**config.mk**
```make
export PLATFORM = asap7
export DESIGN_NAME = addsub_mc_flat
export DESIGN_NICKNAME = d
export VERILOG_FILES = /design/src/rtl/addsub_mc_pkg.sv /design/src/rtl/addsub_mc_if.sv /design/src/rtl/addsub_mc_chunk.sv /design/src/rtl/addsub_mc.sv /design/src/flat_wrapper.sv
export SDC_FILE = /design/constraint.sdc
export NUM_CORES = 1
export LEC_CHECK = 0
export BUFFER_PORTS_ARGS = -buffer_cell BUFx2_ASAP7_75t_R
export CAP_MARGIN = 20
export CORE_MARGIN = 1
export CORE_UTILIZATION = 46
export CORNER = BC
export DETAILED_ROUTE_END_ITERATION = 10
export GPL_ROUTABILITY_DRIVEN = 0
export PLACE_DENSITY = 0.73
export SETUP_SLACK_MARGIN = 20.0
export SYNTH_ARGS = -nofsm -noshare
export SYNTH_HDL_FRONTEND = slang
export SYNTH_SLANG_ARGS = --single-unit
```
**constraint.sdc**
```tcl
# times in ps, capacitances in fF
create_clock -name clk -period 440 [get_ports clk]
set_clock_uncertainty 5 [all_clocks]
set_input_delay 22 -clock clk [delete_from_list [all_inputs] [get_ports clk]]
set_output_delay 22 -clock clk [all_outputs]
set_load 2 [all_outputs]
```
**src/rtl/addsub_mc_pkg.sv**
```systemverilog
// Shared ALU definitions: aluc op encoding, add/sub unit state codes and a
// helper for sizing the chunk index register.
package addsub_mc_pkg;

  typedef enum logic [1:0] {
    ALUC_ADDU = 2'b00,
    ALUC_SUBU = 2'b01,
    ALUC_ADD  = 2'b10,
    ALUC_SUB  = 2'b11
  } aluc_t;

  typedef enum logic [1:0] {
    S_IDLE = 2'b00,
    S_CALC = 2'b01,
    S_DONE = 2'b10
  } state_t;

  // Index register width; a single-chunk unit still needs one bit.
  function automatic int idx_width(input int nchunk);
    return (nchunk > 1) ? $clog2(nchunk) : 1;
  endfunction

endpackage

```
**src/rtl/addsub_mc_if.sv**
```systemverilog
// Operand/result bus of the multi-cycle add/sub unit. The master side is the
// producer of operands and the consumer of results; the unit is the slave.
interface addsub_mc_if #(
  parameter int WIDTH = 32
);
  // Handshake: a transfer happens on a rising edge where valid and ready are
  // both high; valid never waits on ready, and payload is stable while valid.
  logic             in_valid;
  logic             in_ready;
  logic [WIDTH-1:0] a;
  logic [WIDTH-1:0] b;
  logic [1:0]       aluc;
  logic             out_valid;
  logic             out_ready;
  logic [WIDTH-1:0] r;
  logic             zero;
  logic             carry;
  logic             negative;
  logic             overflow;

  modport master (
    output in_valid, a, b, aluc, out_ready,
    input  in_ready, out_valid, r, zero, carry, negative, overflow
  );

  modport slave (
    input  in_valid, a, b, aluc, out_ready,
    output in_ready, out_valid, r, zero, carry, negative, overflow
  );

endinterface

```
**src/rtl/addsub_mc_chunk.sv**
```systemverilog
// CHUNK-bit combinational adder slice with carry in/out, reused every CALC
// cycle by the multi-cycle unit.
module addsub_chunk #(
  parameter int W = 8
) (
  input  logic [W-1:0] a,
  input  logic [W-1:0] b,
  input  logic         cin,
  output logic [W-1:0] s,
  output logic         cout
);

  logic [W:0] sum;

  assign sum  = {1'b0, a} + {1'b0, b} + {{W{1'b0}}, cin};
  assign s    = sum[W-1:0];
  assign cout = sum[W];

endmodule

```
**src/rtl/addsub_mc.sv**
```systemverilog
// Multi-cycle add/subtract unit: CHUNK bits per cycle through a registered
// carry, result and flags registered at the end of the last chunk.
module addsub_mc
  import addsub_mc_pkg::*;
#(
  parameter int WIDTH = 32,
  parameter int CHUNK = 8
) (
  input  logic          clk,
  input  logic          reset,
  addsub_mc_if.slave    bus,
  output logic          busy,
  output state_t        state_dbg
);

  localparam int NCHUNK = WIDTH / CHUNK;
  localparam int IDXW   = idx_width(NCHUNK);
  localparam logic [IDXW-1:0] IDX_LAST = IDXW'(NCHUNK - 1);

  generate
    if ((WIDTH % CHUNK) != 0) begin : g_bad_chunk
      $error("addsub_mc: WIDTH must be an integer multiple of CHUNK");
    end
  endgenerate

  state_t           state_q, state_nxt;
  logic [WIDTH-1:0] a_q;
  logic [WIDTH-1:0] b_q;
  logic             b_msb_q;
  logic             cin_q;
  aluc_t            op_q;
  logic [IDXW-1:0]  idx_q;
  logic [WIDTH-1:0] acc_q;
  logic [WIDTH-1:0] r_q;
  logic             zero_q, carry_q, negative_q, overflow_q;

  logic [CHUNK-1:0] a_chunk, b_chunk, s_chunk;
  logic             cout;
  logic [WIDTH-1:0] sum_full;
  logic             last;
  logic             f_zero, f_carry, f_negative, f_overflow;

  assign a_chunk = a_q[idx_q*CHUNK +: CHUNK];
  assign b_chunk = b_q[idx_q*CHUNK +: CHUNK];
  assign last    = (idx_q == IDX_LAST);

  addsub_chunk #(.W(CHUNK)) u_chunk (
    .a    (a_chunk),
    .b    (b_chunk),
    .cin  (cin_q),
    .s    (s_chunk),
    .cout (cout)
  );

  // Accumulator with the slice of the current cycle merged in, so the last
  // CALC cycle can register the complete sum directly.
  always_comb begin
    sum_full = acc_q;
    sum_full[idx_q*CHUNK +: CHUNK] = s_chunk;
  end

  // b_q holds ~b for subtraction, so signed overflow uses the original b msb.
  always_comb begin
    f_zero     = ~|sum_full;
    f_carry    = 1'b0;
    f_negative = 1'b0;
    f_overflow = 1'b0;
    case (op_q)
      ALUC_ADDU: f_carry = cout;
      ALUC_SUBU: f_carry = ~cout;
      ALUC_ADD: begin
        f_negative = sum_full[WIDTH-1];
        f_overflow = (a_q[WIDTH-1] == b_msb_q) && (sum_full[WIDTH-1] != a_q[WIDTH-1]);
      end
      ALUC_SUB: begin
        f_negative = sum_full[WIDTH-1];
        f_overflow = (a_q[WIDTH-1] != b_msb_q) && (sum_full[WIDTH-1] != a_q[WIDTH-1]);
      end
      default: ;
    endcase
  end

  always_comb begin
    state_nxt = state_q;
    case (state_q)
      S_IDLE:  if (bus.in_valid) state_nxt = S_CALC;
      S_CALC:  if (last) state_nxt = S_DONE;
      S_DONE:  if (bus.out_ready) state_nxt = S_IDLE;
      default: state_nxt = S_IDLE;
    endcase
  end

  always_ff @(posedge clk) begin
    if (reset) begin
      state_q    <= S_IDLE;
      a_q        <= '0;
      b_q        <= '0;
      b_msb_q    <= 1'b0;
      cin_q      <= 1'b0;
      op_q       <= ALUC_ADDU;
      idx_q      <= '0;
      acc_q      <= '0;
      r_q        <= '0;
      zero_q     <= 1'b0;
      carry_q    <= 1'b0;
      negative_q <= 1'b0;
      overflow_q <= 1'b0;
    end else begin
      state_q <= state_nxt;
      case (state_q)
        S_IDLE: begin
          if (bus.in_valid) begin
            a_q     <= bus.a;
            b_q     <= bus.aluc[0] ? ~bus.b : bus.b;
            b_msb_q <= bus.b[WIDTH-1];
            cin_q   <= bus.aluc[0];
            op_q    <= aluc_t'(bus.aluc);
            idx_q   <= '0;
          end
        end
        S_CALC: begin
          acc_q <= sum_full;
          cin_q <= cout;
          if (last) begin
            r_q        <= sum_full;
            zero_q     <= f_zero;
            carry_q    <= f_carry;
            negative_q <= f_negative;
            overflow_q <= f_overflow;
          end else begin
            idx_q <= idx_q + 1'b1;
          end
        end
        default: ;
      endcase
    end
  end

  assign bus.in_ready  = (state_q == S_IDLE);
  assign bus.out_valid = (state_q == S_DONE);
  assign bus.r         = r_q;
  assign bus.zero      = zero_q;
  assign bus.carry     = carry_q;
  assign bus.negative  = negative_q;
  assign bus.overflow  = overflow_q;
  assign busy          = (state_q != S_IDLE);
  assign state_dbg     = state_q;

endmodule

```
**src/flat_wrapper.sv**
```systemverilog
// flat-port wrapper written by rule: the top's interface ports become plain ports
module addsub_mc_flat import addsub_mc_pkg::*;
#(
  parameter int WIDTH = 32,
  parameter int CHUNK = 8
)
  (clk, reset, busy, state_dbg, bus_in_valid, bus_a, bus_b, bus_aluc, bus_out_ready, bus_in_ready, bus_out_valid, bus_r, bus_zero, bus_carry, bus_negative, bus_overflow);
  addsub_mc_if #(.WIDTH(WIDTH)) bus_i ();
  input  logic clk;
  input  logic reset;
  output logic busy;
  output state_t state_dbg;
  input wire logic [$bits(bus_i.in_valid)-1:0] bus_in_valid;
  input wire logic [$bits(bus_i.a)-1:0] bus_a;
  input wire logic [$bits(bus_i.b)-1:0] bus_b;
  input wire logic [$bits(bus_i.aluc)-1:0] bus_aluc;
  input wire logic [$bits(bus_i.out_ready)-1:0] bus_out_ready;
  output wire logic [$bits(bus_i.in_ready)-1:0] bus_in_ready;
  output wire logic [$bits(bus_i.out_valid)-1:0] bus_out_valid;
  output wire logic [$bits(bus_i.r)-1:0] bus_r;
  output wire logic [$bits(bus_i.zero)-1:0] bus_zero;
  output wire logic [$bits(bus_i.carry)-1:0] bus_carry;
  output wire logic [$bits(bus_i.negative)-1:0] bus_negative;
  output wire logic [$bits(bus_i.overflow)-1:0] bus_overflow;
  assign bus_i.in_valid = bus_in_valid;
  assign bus_i.a = bus_a;
  assign bus_i.b = bus_b;
  assign bus_i.aluc = bus_aluc;
  assign bus_i.out_ready = bus_out_ready;
  assign bus_in_ready = bus_i.in_ready;
  assign bus_out_valid = bus_i.out_valid;
  assign bus_r = bus_i.r;
  assign bus_zero = bus_i.zero;
  assign bus_carry = bus_i.carry;
  assign bus_negative = bus_i.negative;
  assign bus_overflow = bus_i.overflow;
  addsub_mc #(.WIDTH(WIDTH), .CHUNK(CHUNK)) u_core (.clk(clk), .reset(reset), .bus(bus_i), .busy(busy), .state_dbg(state_dbg));
endmodule
```
* After elaboration in Yosys (flattened, before gate mapping)
Cells that the tools add are included.
** Storage, ports and cells
- Register bits :: 140
- Bits of input ports :: 70
** Operators by class
- Mux-type cells :: 14
- Reduce and logical (&&, ||, !) cells :: 14
- $add $sub $neg :: 4
- Equal/unequal tests :: 13
- Bitwise logic cells :: 2
- Shift-type cells :: 4
** Operators by type and width (number)
- 32-bit by 6-bit variable part select with 8-bit output :: 2
- 5-bit negation with 34-bit output :: 1
- 8-bit by 34-bit variable shift with 32-bit output, first input constant :: 1
- 8-bit by 34-bit variable part select with 32-bit output :: 1
- 32-bit bitwise mux :: 1
- 32-bit two-way mux :: 1
- 32-bit inverter :: 1
- 32-bit OR reduction :: 1
- 2-bit two-way mux :: 5
- 8-bit by 8-bit adder with 9-bit output :: 1
- 9-bit by 1-bit adder with 9-bit output :: 1
- 2-bit equality test, second input constant :: 4
- 2-bit inequality test, second input constant :: 3
- 1-bit case mux with 2 select lines :: 3
- 2-bit case mux with 3 select lines :: 1
- 2-bit AND reduction :: 3
- 3-bit AND reduction :: 2
- 2-bit by 1-bit equality test with 1-bit output, second input constant :: 2
- 2-bit logical NOT :: 2
- 2-bit case mux with 2 select lines :: 1
- 2-bit nonzero test :: 2
- 2-bit by 1-bit adder with 2-bit output, second input constant :: 1
- 1-bit logical AND :: 2
- 1-bit two-way mux :: 2
- 6 further kinds :: 7

* Depth between registers and ports, before layout
Gate-level depths: netlist of run 1.
- Word-level depth :: 8
- Mapped depth :: 20
- Mapped depth without buffers :: 15

* Cells and area by module
Synthesis of run 1 repeated with hierarchy kept, for this count alone.
** Second synthesis, totals
- Cells, all modules :: 778
- Area total of the unflattened synthesis :: 100.004 um^2
** Modules (own cells, without submodules)
- addsub_mc :: area each 94.406 um^2, instances 1, cells each 732
- addsub_chunk :: area each 5.599 um^2, instances 1, cells each 46

* Worst setup path after synthesis of run 1
No wires, ideal clock.
- Kind :: reg2reg
- Start :: reg u_core.idx_q[0]
- End :: reg u_core.zero_q (netlist: u_core.bus.zero)
- Path slack :: -45.9 ps
- Cell stages (with the launch flop) :: 19
- Arrival :: 465.6 ps
- Clock period less this slack :: 485.9 ps
- Cell sequence :: DFFHQNx1 > BUFx12f > BUFx12f > BUFx2 > BUFx2 > BUFx2 > NAND2x1 > OA211x2 > AO21x1 > FAx1 > INVx1 > FAx1 > AND3x1 > OA211x2 > AND5x1 > AND5x1 > OA211x2 > AND5x1 > AO32x2
** Between the ends
- Cells in the longest elaborated chain, start to end :: 7
- Elaborated cells on any way between the ends :: 12
- Classes of those cells :: add/sub: 3; eq/ne: 1; shift: 4; mux: 1; reduce/logical: 3
** Ends and longest elaborated chain
- from (decl) :: RTL line addsub_mc.sv:32 : logic [IDXW-1:0] idx_q;
- from (signal assigned) :: RTL line addsub_mc.sv:131 : idx_q <= idx_q + 1'b1;
- 32-bit by 6-bit variable part select with 8-bit output, on equally long branches :: RTL line addsub_mc.sv:43, addsub_mc.sv:44
- 8-bit by 8-bit adder with 9-bit output :: RTL line addsub_mc_chunk.sv:15 : assign sum = {1'b0, a} + {1'b0, b} + {{W{1'b0}}, cin};
- 9-bit by 1-bit adder with 9-bit output :: RTL line addsub_mc_chunk.sv:15
- 8-bit by 34-bit variable part select with 32-bit output :: RTL line addsub_mc.sv:59 : sum_full[idx_q*CHUNK +: CHUNK] = s_chunk;
- 32-bit bitwise mux :: RTL line addsub_mc.sv:59
- 32-bit OR reduction :: RTL line addsub_mc.sv:64 : f_zero = ~|sum_full;
- 1-bit logical NOT :: RTL line addsub_mc.sv:64
- to (signal assigned) :: RTL line addsub_mc.sv:126 : zero_q <= f_zero;
- to (decl) :: RTL line addsub_mc.sv:35 : logic zero_q, carry_q, negative_q, overflow_q;
Several ways; a longest one is shown, not always the timed one.
A chain may end at the register's enable or synchronous reset.

* Worst setup path in the final report of run 1
Same ends and word-level chain as after synthesis.

==> results of run 1 <==
## state kept, by name (all words and copies together) (netlist names)
signal,cells
u_core.bus.r,32
u_core.op_q,2
u_core.a_q,32
u_core.bus.negative,1
u_core.b_msb_q,1
u_core.b_q,32
u_core.acc_q,30
u_core.cin_q,1
u_core.bus.zero,1
u_core.state_dbg,2
u_core.bus.carry,1
u_core.bus.overflow,1
u_core.idx_q,2
## cell usage in the layout (no fill, tap or decap), drive strengths merged
cell and count:
NOR2 17, XOR2 34, AO32 2, OR5 2, OAI22 1, CKINVDC 1
OR2 7, AOI21 17, AOI211 20, OR3 8, OA222 1, AND2 39
OR4 3, AO221 9, AO21 43, AND3 22, AO222 1, OA211 127
OAI21 3, XNOR2 7, NAND3 1, DFFHQN 138, AND4 7, FA 2
AO31 4, OA22 2, OA21 15, AOI22 5, AO22 5, AO211 15
BUF 293, NAND2 121, OA31 1, INV 86, MAJ 5, AND5 4
## final cells by class
| cell class | count | area, um^2 |
|---|---|---|
| Fill cell | 1199 | 104.6 |
| Multi-Input combinational cell | 550 | 63.13 |
| Sequential cell | 138 | 40.26 |
| Timing Repair Buffer | 272 | 20.21 |
| Clock buffer | 21 | 4.024 |
| Inverter | 76 | 3.412 |
| Tap cell | 114 | 3.324 |
| Clock inverter | 11 | 1.239 |
## metal layers
| metal | global-route usage [%] | wire, um |
|---|---|---|
| M4 | 2.700 | 179 |
| M3 | 20.53 | 1247 |
| M6 | 0 | 0 |
| M5 | 2.504 | 83 |
| M7 | 0 | 0 |
| M2 | 20.76 | 918 |
## kinds of logic (layout without fill, tap and decap cells)
group,count (synthesis),count (layout),synth area share [%]
flops,138,138,35.71
xor+xnor,41,41,5.836
simple gates,231,231,18.59
compound gates,271,271,30.54
fa+ha+maj,7,7,0.9446
buf+inv,144,380,8.372
## power groups by stage
| stage | clock, mW | combinational [mW] | sequential (mW) |
|---|---|---|---|
| 3_5_place_dp | 0 | 0.331 | 0.551 |
| 6_report | 0.484 | 0.369 | 0.536 |
| 5_1_grt | 0.501 | 0.383 | 0.538 |
| 4_1_cts | 0.487 | 0.362 | 0.537 |
| 2_1_floorplan | 0 | 0.299 | 0.545 |
| 3_3_place_gp | 0 | 0.330 | 0.551 |
## what timing repair did
action                                  in CTS  in global routing
setup buffers                                0                  5
endpoints found under the hold margin       80                  5
endpoints found under the setup margin       0                  1
hold buffers                               139                  5
## through the flow
stage / power (mW) / hold WS (ps) / setup WS [ps]
finish: 1.390 / 3.349 / 41.36
global route: 1.422 / 0.1863 / 32.55
CTS: 1.386 / 1.102 / 36.66
detailed placement: 0.8823 / 30.97 / 34.65
global placement: 0.8806 / 30.65 / 40.27
floorplan: 0.8432 / 22.62 / 2.680
## worst max path at each step
stage	start	to	slack, ps	cells after the start
floorplan	u_core.idx_q[0]$_SDFFE_PP0P_	u_core.bus.zero$_SDFFE_PP0P_	3	18
global placement	u_core.idx_q[0]$_SDFFE_PP0P_	u_core.bus.zero$_SDFFE_PP0P_	40	11
detailed placement	u_core.idx_q[0]$_SDFFE_PP0P_	u_core.bus.zero$_SDFFE_PP0P_	35	11
CTS	u_core.idx_q[0]$_SDFFE_PP0P_	u_core.bus.zero$_SDFFE_PP0P_	37	11
global route	u_core.idx_q[0]$_SDFFE_PP0P_	u_core.bus.zero$_SDFFE_PP0P_	33	11
finish	u_core.idx_q[0]$_SDFFE_PP0P_	u_core.bus.zero$_SDFFE_PP0P_	41	11
## worst min-delay path: stages
cell and delay [ps]:
BUFx2 10, BUFx2 12, XOR2x2 18, OA211x2 21
==> impl_results.md, run 1 <==
- Hpwl dp: 1.660 mm
- Hold Path Depth: 4
- Critical path arrival: 446 ps
- Detail-routed net length per standard cell: about 2.1 um
- Outcome: complete, no violations
- Final Hold Violating Endpoints: 0
- Clk network pwr share: 34.9%
- Startpoint of the worst-slack reg-to-reg timing path: u_core.idx_q[0]$_SDFFE_PP0P_
- Placed cells: 1001
- Die area: 311.5 um^2
- Peak supply drop: about 4.3 mV
- DR vias: 8368
- Number of buffers created by CTS: 17
- Average vias per placed instance: 7.080
- Endpoint class of the critical path: flop
- Global-route wire length before repair: 3.807 mm
- Critical path's slowest cell: DFFHQNx2
- Mean post-synth cell area: 0.1354 um^2
- Required time of the critical path: roughly 490 ps
- Most repeated cell in the gate-level netlist after synthesis: DFFHQNx1
- Area of all placed cells without fillers: 135.6 um^2
- Antenna diode count: 0
- Reported max-cap violation count: 0
- CP Class: flop to flop
- Cell depth of the worst flop-to-flop path: 11
- Worst min-delay path startpoint: bus_b[10]
- Sequential fraction of the synthesis area: a little over a third
- Cell family contributing the most delay on the critical path: compound AO/OA/AOI/OAI gates
- Setup slack of the worst register-to-register path: 41 ps
- Max Clk Rate: 2.509 GHz
- Later-pin clock latency in the skew report: roughly 63 ps
- Top cells by instance count after synthesis: DFFHQNx1, OA211x2, NAND2x1
- Wire length reported by the detailed router: ~2.4 mm
- Net switching fraction of the power: 29.88%
- Final Slew Violations: 0
- Number of warnings printed during yosys synthesis: 1
- Detailed router's first-iteration violation count: 238
- Min Tclk post-route: approximately 400 ps
- Top-area cell type share of the netlist area: 35.71%
- Chip Width: about 18 um
- Syn-to-layout area delta: 20.34%
- Port Buffers: 110
- Cell Rows: 57
- Number of standard cells in the final layout excluding fillers: 1182
- Post-synthesis async set-or-reset flop share: 0%
- Total global routing overflow: 0
- Vias in the first global route: 7829
- Area of the placeable core: 240.2 um^2
- Net switching power: 0.4152 mW
- DRT antenna net count: 0
- Part of the power in combinational logic: 26.6%
- Dominant synthesized flop cell: DFFHQNx1
- Residual DRC count: 0
- Cts repair resizes: 0
- Static power due to leakage: approximately 89 nW
- Number of nets at the end of the flow: ~1100
- Tightest Pin Transition: 219.3 ps
- Drt first pass iters: 4
- Clock sink count: about 140
- Ports placed on the boundary: 111
- Placement Cell Area: 119.4 um^2
- Gr usage total: a little under a tenth
- Maximum fanout encountered on the critical timing path: 38
- Flip-flop and latch count after synthesis: about 140
- Master cell of the clock root buffer: BUFx4
- Ratio of final minimum period to clock period: 90.60%
- Initial core utilization: 46.91%
- Hold Path End: u_core.b_q[10]$_SDFFE_PP0P_
- Count of cell types in the netlist: 46
- CTS Buffer Depth: 2
- Sequential Power Share: between 30% and 40%
- Syn Std Cell Area: 112.7 um^2
- Unrepaired setup endpoints after global routing: false
- Cell chain of the critical path: BUFx6f > INVx5 > AOI211x1 > AO221x1 > AO22x2 > OR5x1 > NAND3x1 > AND2x2 > AO21x2 > AND5x1 > AO32x2
- Fraction of layout instances using a drive strength above 1: 53.93%
- Cell-internal power: 0.9743 mW
- Cell count after synthesis: 832
- Net count after synthesis: between 900 and 1000
- CTS HTree Levels: 4
- DIE HEIGHT: 17.65 um
- Worst Path Buf+Inv: 2
- Clock slew at the register clock pins of the worst setup and hold paths: 13 ps
- Cell type with the largest total area after synthesis: DFFHQNx1
- Power per cell area: 10250 nW/um^2
- Destination of the worst register-to-register timing path: u_core.bus.zero$_SDFFE_PP0P_
- Worst hold path type: primary input to flop
- Clock tree from TritonCTS: built
- Cell types with the largest area share after synthesis: DFFHQNx1, OA211x2, NAND2x1
- Largest net degree at the start of global routing: 112
- Critical Path Start Type: flop
- Largest incremental delay on the critical path: 58 ps
- Fin util: 56.46%
- Setup-violating endpoint count in the final report: 0
- Total Negative Setup Slacks: 0 ps
- Worst max-slew margin expressed relative to the limit: 31.47%
(Power assumes the default switching activity.)
==> run 2: changes to the inputs <==
CORE_ASPECT_RATIO = 2   (was not set)
==> run 2 against run 1 <==
Power grew 19%. Largest power group is now clock. Cell count rose by 3.0%. Highest routed layer unchanged. Critical path depth unchanged. Sequential cell count stayed put. Final area increased by 2.7%. Via count shrank 3.0%. Combinational power down 1%. Clock power grew 56%. Largest cell class unchanged.
==> impl_results.md, run 2 (same netlist as run 1, synthesis figures left out) <==
- Worst setup slack after placement: roughly 50 ps
- Vias in the first global route: 7766
- Fraction of layout instances using a drive strength above 1: 53.41%
- Commonest cells after routing, fill and taps aside: BUFx2, DFFHQNx1, OA211x2, NAND2x1, INVx1
- Number of standard cells in the final layout excluding fillers: 1218
- Clock sink count: 138
- Ratio of final minimum period to clock period: 91.38%
- Most common library cell in the layout ignoring fill and taps: BUFx2
- Worst hold path type: primary input to flop
- CTS Buffer Depth: 2
- Unrepaired setup endpoints after global routing: false
- Critical path arrival: between 400 and 500 ps
- Clock slew at the register clock pins of the worst setup and hold paths: 10 ps
- Min Tclk post-route: between 400 and 500 ps
- Average vias per placed instance: approximately 6.7
- Cts repair resizes: 0
- Power per cell area: about 12000 nW/um^2
- Number of buffers created by CTS: 17
- DIE HEIGHT: approximately 24 um
- Critical Path Start Type: flop
- Global-route wire length before repair: 3.812 mm
- Worst setup margin: 37.92 ps
- Total global routing overflow: 0
- CTS HTree Levels: 4
- Gr usage total: 9.684%
- Area of the placeable core: 240.9 um^2
- Final Slew Violations: 0
- Placement Cell Area: about 120 um^2
- Chip Width: 13.07 um
- Fin util: between 50 and 60%
- Outcome: complete, no violations
- Reported max-cap violation count: 0
- Total Negative Setup Slacks: 0 ps
- Antenna diode count: 0
- Residual DRC count: 0
- Endpoint class of the critical path: flop
- Largest net degree at the start of global routing: 112
- Area of all placed cells without fillers: 139.3 um^2
- Wire length reported by the detailed router: 2.457 mm
- Max Clk Rate: roughly 2.5 GHz
- Syn-to-layout area delta: 23.64%
- Setup fix buffers added after clock tree synthesis: 0
- Number of nets at the end of the flow: approximately 1100
- Final Hold Violating Endpoints: 0
- Worst slack on hold paths: 1.731 ps
- Quantity of hold-fixing buffers added after cts: 136
- Master cell of the clock root buffer: BUFx8
- CP Class: flop to flop
- Setup-violating endpoint count in the final report: 0
- Routed M4 length: 125 um
- DRT antenna net count: 0
- Required time of the critical path: 484 ps
- Port Buffers: 110
- Static power due to leakage: between 90 and 100 nW
- Detail-routed net length per standard cell: roughly 2 um
- DR vias: 8121
- Drt first pass iters: 4
- Post-layout total power: 1.656 mW
- Placed cells: 1049
- Initial core utilization: 46.77%
- Detailed-routing wirelength on M2: 779 um
- Hpwl dp: 1.811 mm
- Ports placed on the boundary: 111
- Later-pin clock latency in the skew report: around 63 ps
- Die area: 315.3 um^2
- Count of fill cells added during filler insertion: 1246
- Maximum fanout encountered on the critical timing path: 38
- Worst max-slew margin expressed relative to the limit: roughly 13%
- Clock tree from TritonCTS: built
- Detailed router's first-iteration violation count: 204
- Cell Rows: 81
- Tightest Pin Transition: approximately 280 ps
- Peak supply drop: 7.519 mV
- Routed M3 length: 1.445 mm
==> run 2: path summary, 6_finish.rpt <==
kind                                               startpoint                             to  slack (ps)  cells past startpoint
worst max-delay path             u_core.idx_q[0]$_SDFFE_PP0P_   u_core.bus.zero$_SDFFE_PP0P_          38                     11
worst min-delay path                                bus_b[31]    u_core.b_msb_q$_SDFFE_PP0P_           2                      4
worst max register to register   u_core.idx_q[0]$_SDFFE_PP0P_   u_core.bus.zero$_SDFFE_PP0P_          38                     11
worst min register to register  u_core.bus.r[29]$_SDFFE_PP0P_  u_core.bus.r[29]$_SDFFE_PP0P_          32                      1
==> run 2: critical path, stage by stage (launching register included) <==
cell and delay, ps:
DFFHQNx2 64, BUFx3 33, INVx5 23, AOI211x1 26
AO221x2 36, AO22x2 23, OR5x1 38, NAND3x1 22
AND2x2 24, AO21x2 20, AND5x1 30, AO32x2 22
==> run 2: layout make-up <==
| cell class | count | area, um^2 | area share (%) |
|---|---|---|---|
| sequential | 138 | 40.26 | 28.90 |
| tap | 162 | 4.724 | 3.391 |
| clock inverter | 8 | 0.9331 | 0.6698 |
| timing repair buffer | 260 | 19.26 | 13.83 |
| inverter | 76 | 3.412 | 2.449 |
| clock buffer | 24 | 7.596 | 5.453 |
| multi-input combinational | 550 | 63.13 | 45.32 |
==> run 2: power breakdown <==
group          switching [mW]  internal, mW
clock network           0.241         0.513
logic                   0.173         0.191
registers              0.0263         0.512
==> run 2: routing by layer <==
metal | share of wire [%] | track usage [%] | vias up
M7 | 0 | 0 | -
M6 | 0 | 0 | 0
M5 | 4.3 | 3.833 | 0
M4 | 5.1 | 2.484 | 83
M3 | 59 | 22.97 | 290
M2 | 32 | 17.09 | 4414
M1 | - | - | 3334
==> run 3: changes to the inputs <==
HOLD_SLACK_MARGIN = 5.0   (was not set)
==> run 3 against run 2 <==
The run now ends with max-slew violations unresolved. Via count up 2.5%. Clock power is essentially flat. Final area grew 1.7%. Routed wire length up 1.9%. Sequential cell count is the same. Worst hold slack better by 6.2 ps. Cell count grew 2.7%. Combinational power rose by 2%. Sequential share of layout area is 0.49 points lower. Global-route usage rose by 0.18 points. Maximum frequency rose by 1.0%. Sequential power about the same. Critical path type unchanged. Largest cell class unchanged. Largest power group unchanged. Highest routed layer unchanged.
==> impl_results.md, run 3 (same netlist as run 1, synthesis figures left out) <==
- Peak supply drop: 7.527 mV
- Commonest cells after routing, fill and taps aside: BUFx2, DFFHQNx1, OA211x2, NAND2x1, INVx1
- Syn-to-layout area delta: 25.78%
- Clock slew at the register clock pins of the worst setup and hold paths: 10 ps
- Port Buffers: 110
- Wire length reported by the detailed router: between 2 and 3 mm
- Worst max-slew margin expressed relative to the limit: -6.243%
- Hold Path Depth: 4
- Largest net degree at the start of global routing: 112
- DIE HEIGHT: 24.13 um
- Average vias per placed instance: 6.655
- Critical path arrival: 442 ps
- Cell-internal power: about 1.2 mW
- Fin util: 58.82%
- Cell depth of the worst setup path: 11
- Hpwl dp: 1.811 mm
- Violations in the final reports: max-slew violations
- Endpoint class of the critical path: flop
- Global-route wire length before repair: approximately 3.9 mm
- Detailed router's first-iteration violation count: 210
- Worst Path Buf+Inv: 2
- Total Negative Setup Slacks: 0 ps
- Worst setup slack after placement: 49.32 ps
- Initial core utilization: 46.77%
- Min Tclk post-route: 398.1 ps
- Unrepaired setup endpoints after global routing: false
- Clock tree from TritonCTS: built
- Number of nets at the end of the flow: 1148
- Area of the placeable core: 240.9 um^2
- Count of fill cells added during filler insertion: between 1000 and 1500
- Reported max-cap violation count: 0
- Tightest Pin Transition: 340.0 ps
- Required time of the critical path: 484 ps
- Total global routing overflow: 0
- Fraction of layout instances using a drive strength above 1: between 50% and 60%
- Worst hold path type: primary input to flop
- CTS Buffer Depth: 2
- CTS HTree Levels: 4
- Maximum fanout encountered on the critical timing path: 38
- Largest incremental delay on the critical path: 64 ps
- Outcome: complete, but fails checks
- Setup-violating endpoint count in the final report: 0
- Sequential Power Share: 32.4%
- Clock sink count: 138
- Net switching power: 0.4421 mW
- Static power due to leakage: between 90 and 100 nW
- Ports placed on the boundary: 111
- Vias in the first global route: 7961
- CP Class: flop to flop
- Max Clk Rate: around 2.5 GHz
- Master cell of the clock root buffer: BUFx8
- Cell Rows: between 80 and 90
- Drt first pass iters: 6
- Net switching fraction of the power: 26.58%
- Power per cell area: 11740 nW/um^2
- Cell chain of the critical path: BUFx3 > INVx5 > AOI211x1 > AO221x2 > AO22x2 > OR5x1 > NAND3x1 > AND2x2 > AO21x2 > AND5x1 > AO32x2
- Part of the power in combinational logic: between 20% and 30%
- DRT antenna net count: 0
- Chip Width: 13.07 um
- Ratio of final minimum period to clock period: 90.47%
- Most common library cell in the layout ignoring fill and taps: BUFx2
- Critical Path Start Type: flop
- Clk network pwr share: between 40% and 50%
- Setup fix buffers added after clock tree synthesis: 0
- Detail-routed net length per standard cell: 2.002 um
- Number of buffers created by CTS: 17
- Residual DRC count: 0
- Critical path's slowest cell: DFFHQNx2
- Antenna diode count: 0
- Area of all placed cells without fillers: 141.7 um^2
- Final Hold Violating Endpoints: 0
- Gr usage total: 9.865%
- Cell family contributing the most delay on the critical path: compound AO/OA/AOI/OAI gates
- DR vias: 8325
- Placed cells: 1049
- Cell depth of the worst flop-to-flop path: 11
- Final Slew Violations: 30
- Number of standard cells in the final layout excluding fillers: 1251
- Placement Cell Area: 120.8 um^2
- Worst setup margin: 41.94 ps
- Later-pin clock latency in the skew report: 62 ps
- Die area: 315.3 um^2
[run 3: path summary, 6_finish.rpt]
check	slack (ps)	to	startpoint
worst max-delay path	42	u_core.bus.zero$_SDFFE_PP0P_	u_core.idx_q[0]$_SDFFE_PP0P_
worst min-delay path	8	u_core.b_q[31]$_SDFFE_PP0P_	bus_b[31]
worst max register to register	42	u_core.bus.zero$_SDFFE_PP0P_	u_core.idx_q[0]$_SDFFE_PP0P_
worst min register to register	32	u_core.bus.r[29]$_SDFFE_PP0P_	u_core.bus.r[29]$_SDFFE_PP0P_
[run 3: layout make-up]
type,count,area [um^2],area share [%]
multi-input combinational,550,63.13,44.55
sequential,138,40.26,28.41
timing repair buffer,293,21.67,15.29
clock buffer,24,7.596,5.360
tap,162,4.724,3.333
inverter,76,3.412,2.407
clock inverter,8,0.9331,0.6584
[run 3: worst min-delay path: stages]
cell and delay [ps]:
BUFx2 10, BUFx2 13, XOR2x2 18, OA211x2 21
[run 3: power by group through the flow]
stage / clock network [mW] / logic, mW / registers [mW]
floorplan: 0 / 0.299 / 0.545
global placement: 0 / 0.329 / 0.551
detailed placement: 0 / 0.331 / 0.551
CTS: 0.757 / 0.368 / 0.539
global route: 0.775 / 0.384 / 0.539
finish: 0.754 / 0.371 / 0.538
[run 3: metal layers]
metal  vias to the layer above  routed length (um)  track usage (%)
M3                         328                1472            23.56
M4                          81                 137            2.471
M2                        4516                 786            17.29
M5                           0                 107            3.871
M7                           -                   0                0
M6                           0                   0                0
M1                        3400                   -                -
[run 3: per-stage QoR]
stage / hold WS (ps) / power, mW
global placement: 30.72 / 0.8798
detailed placement: 31.50 / 0.8823
finish: 7.944 / 1.663
floorplan: 22.62 / 0.8432
global route: 6.859 / 1.699
CTS: 6.472 / 1.663
[run 3: what timing repair did]
item	CTS	global route
setup endpoints to repair	0	0
hold buffers	170	0
hold endpoints to repair	79	0
resized for setup	0	0
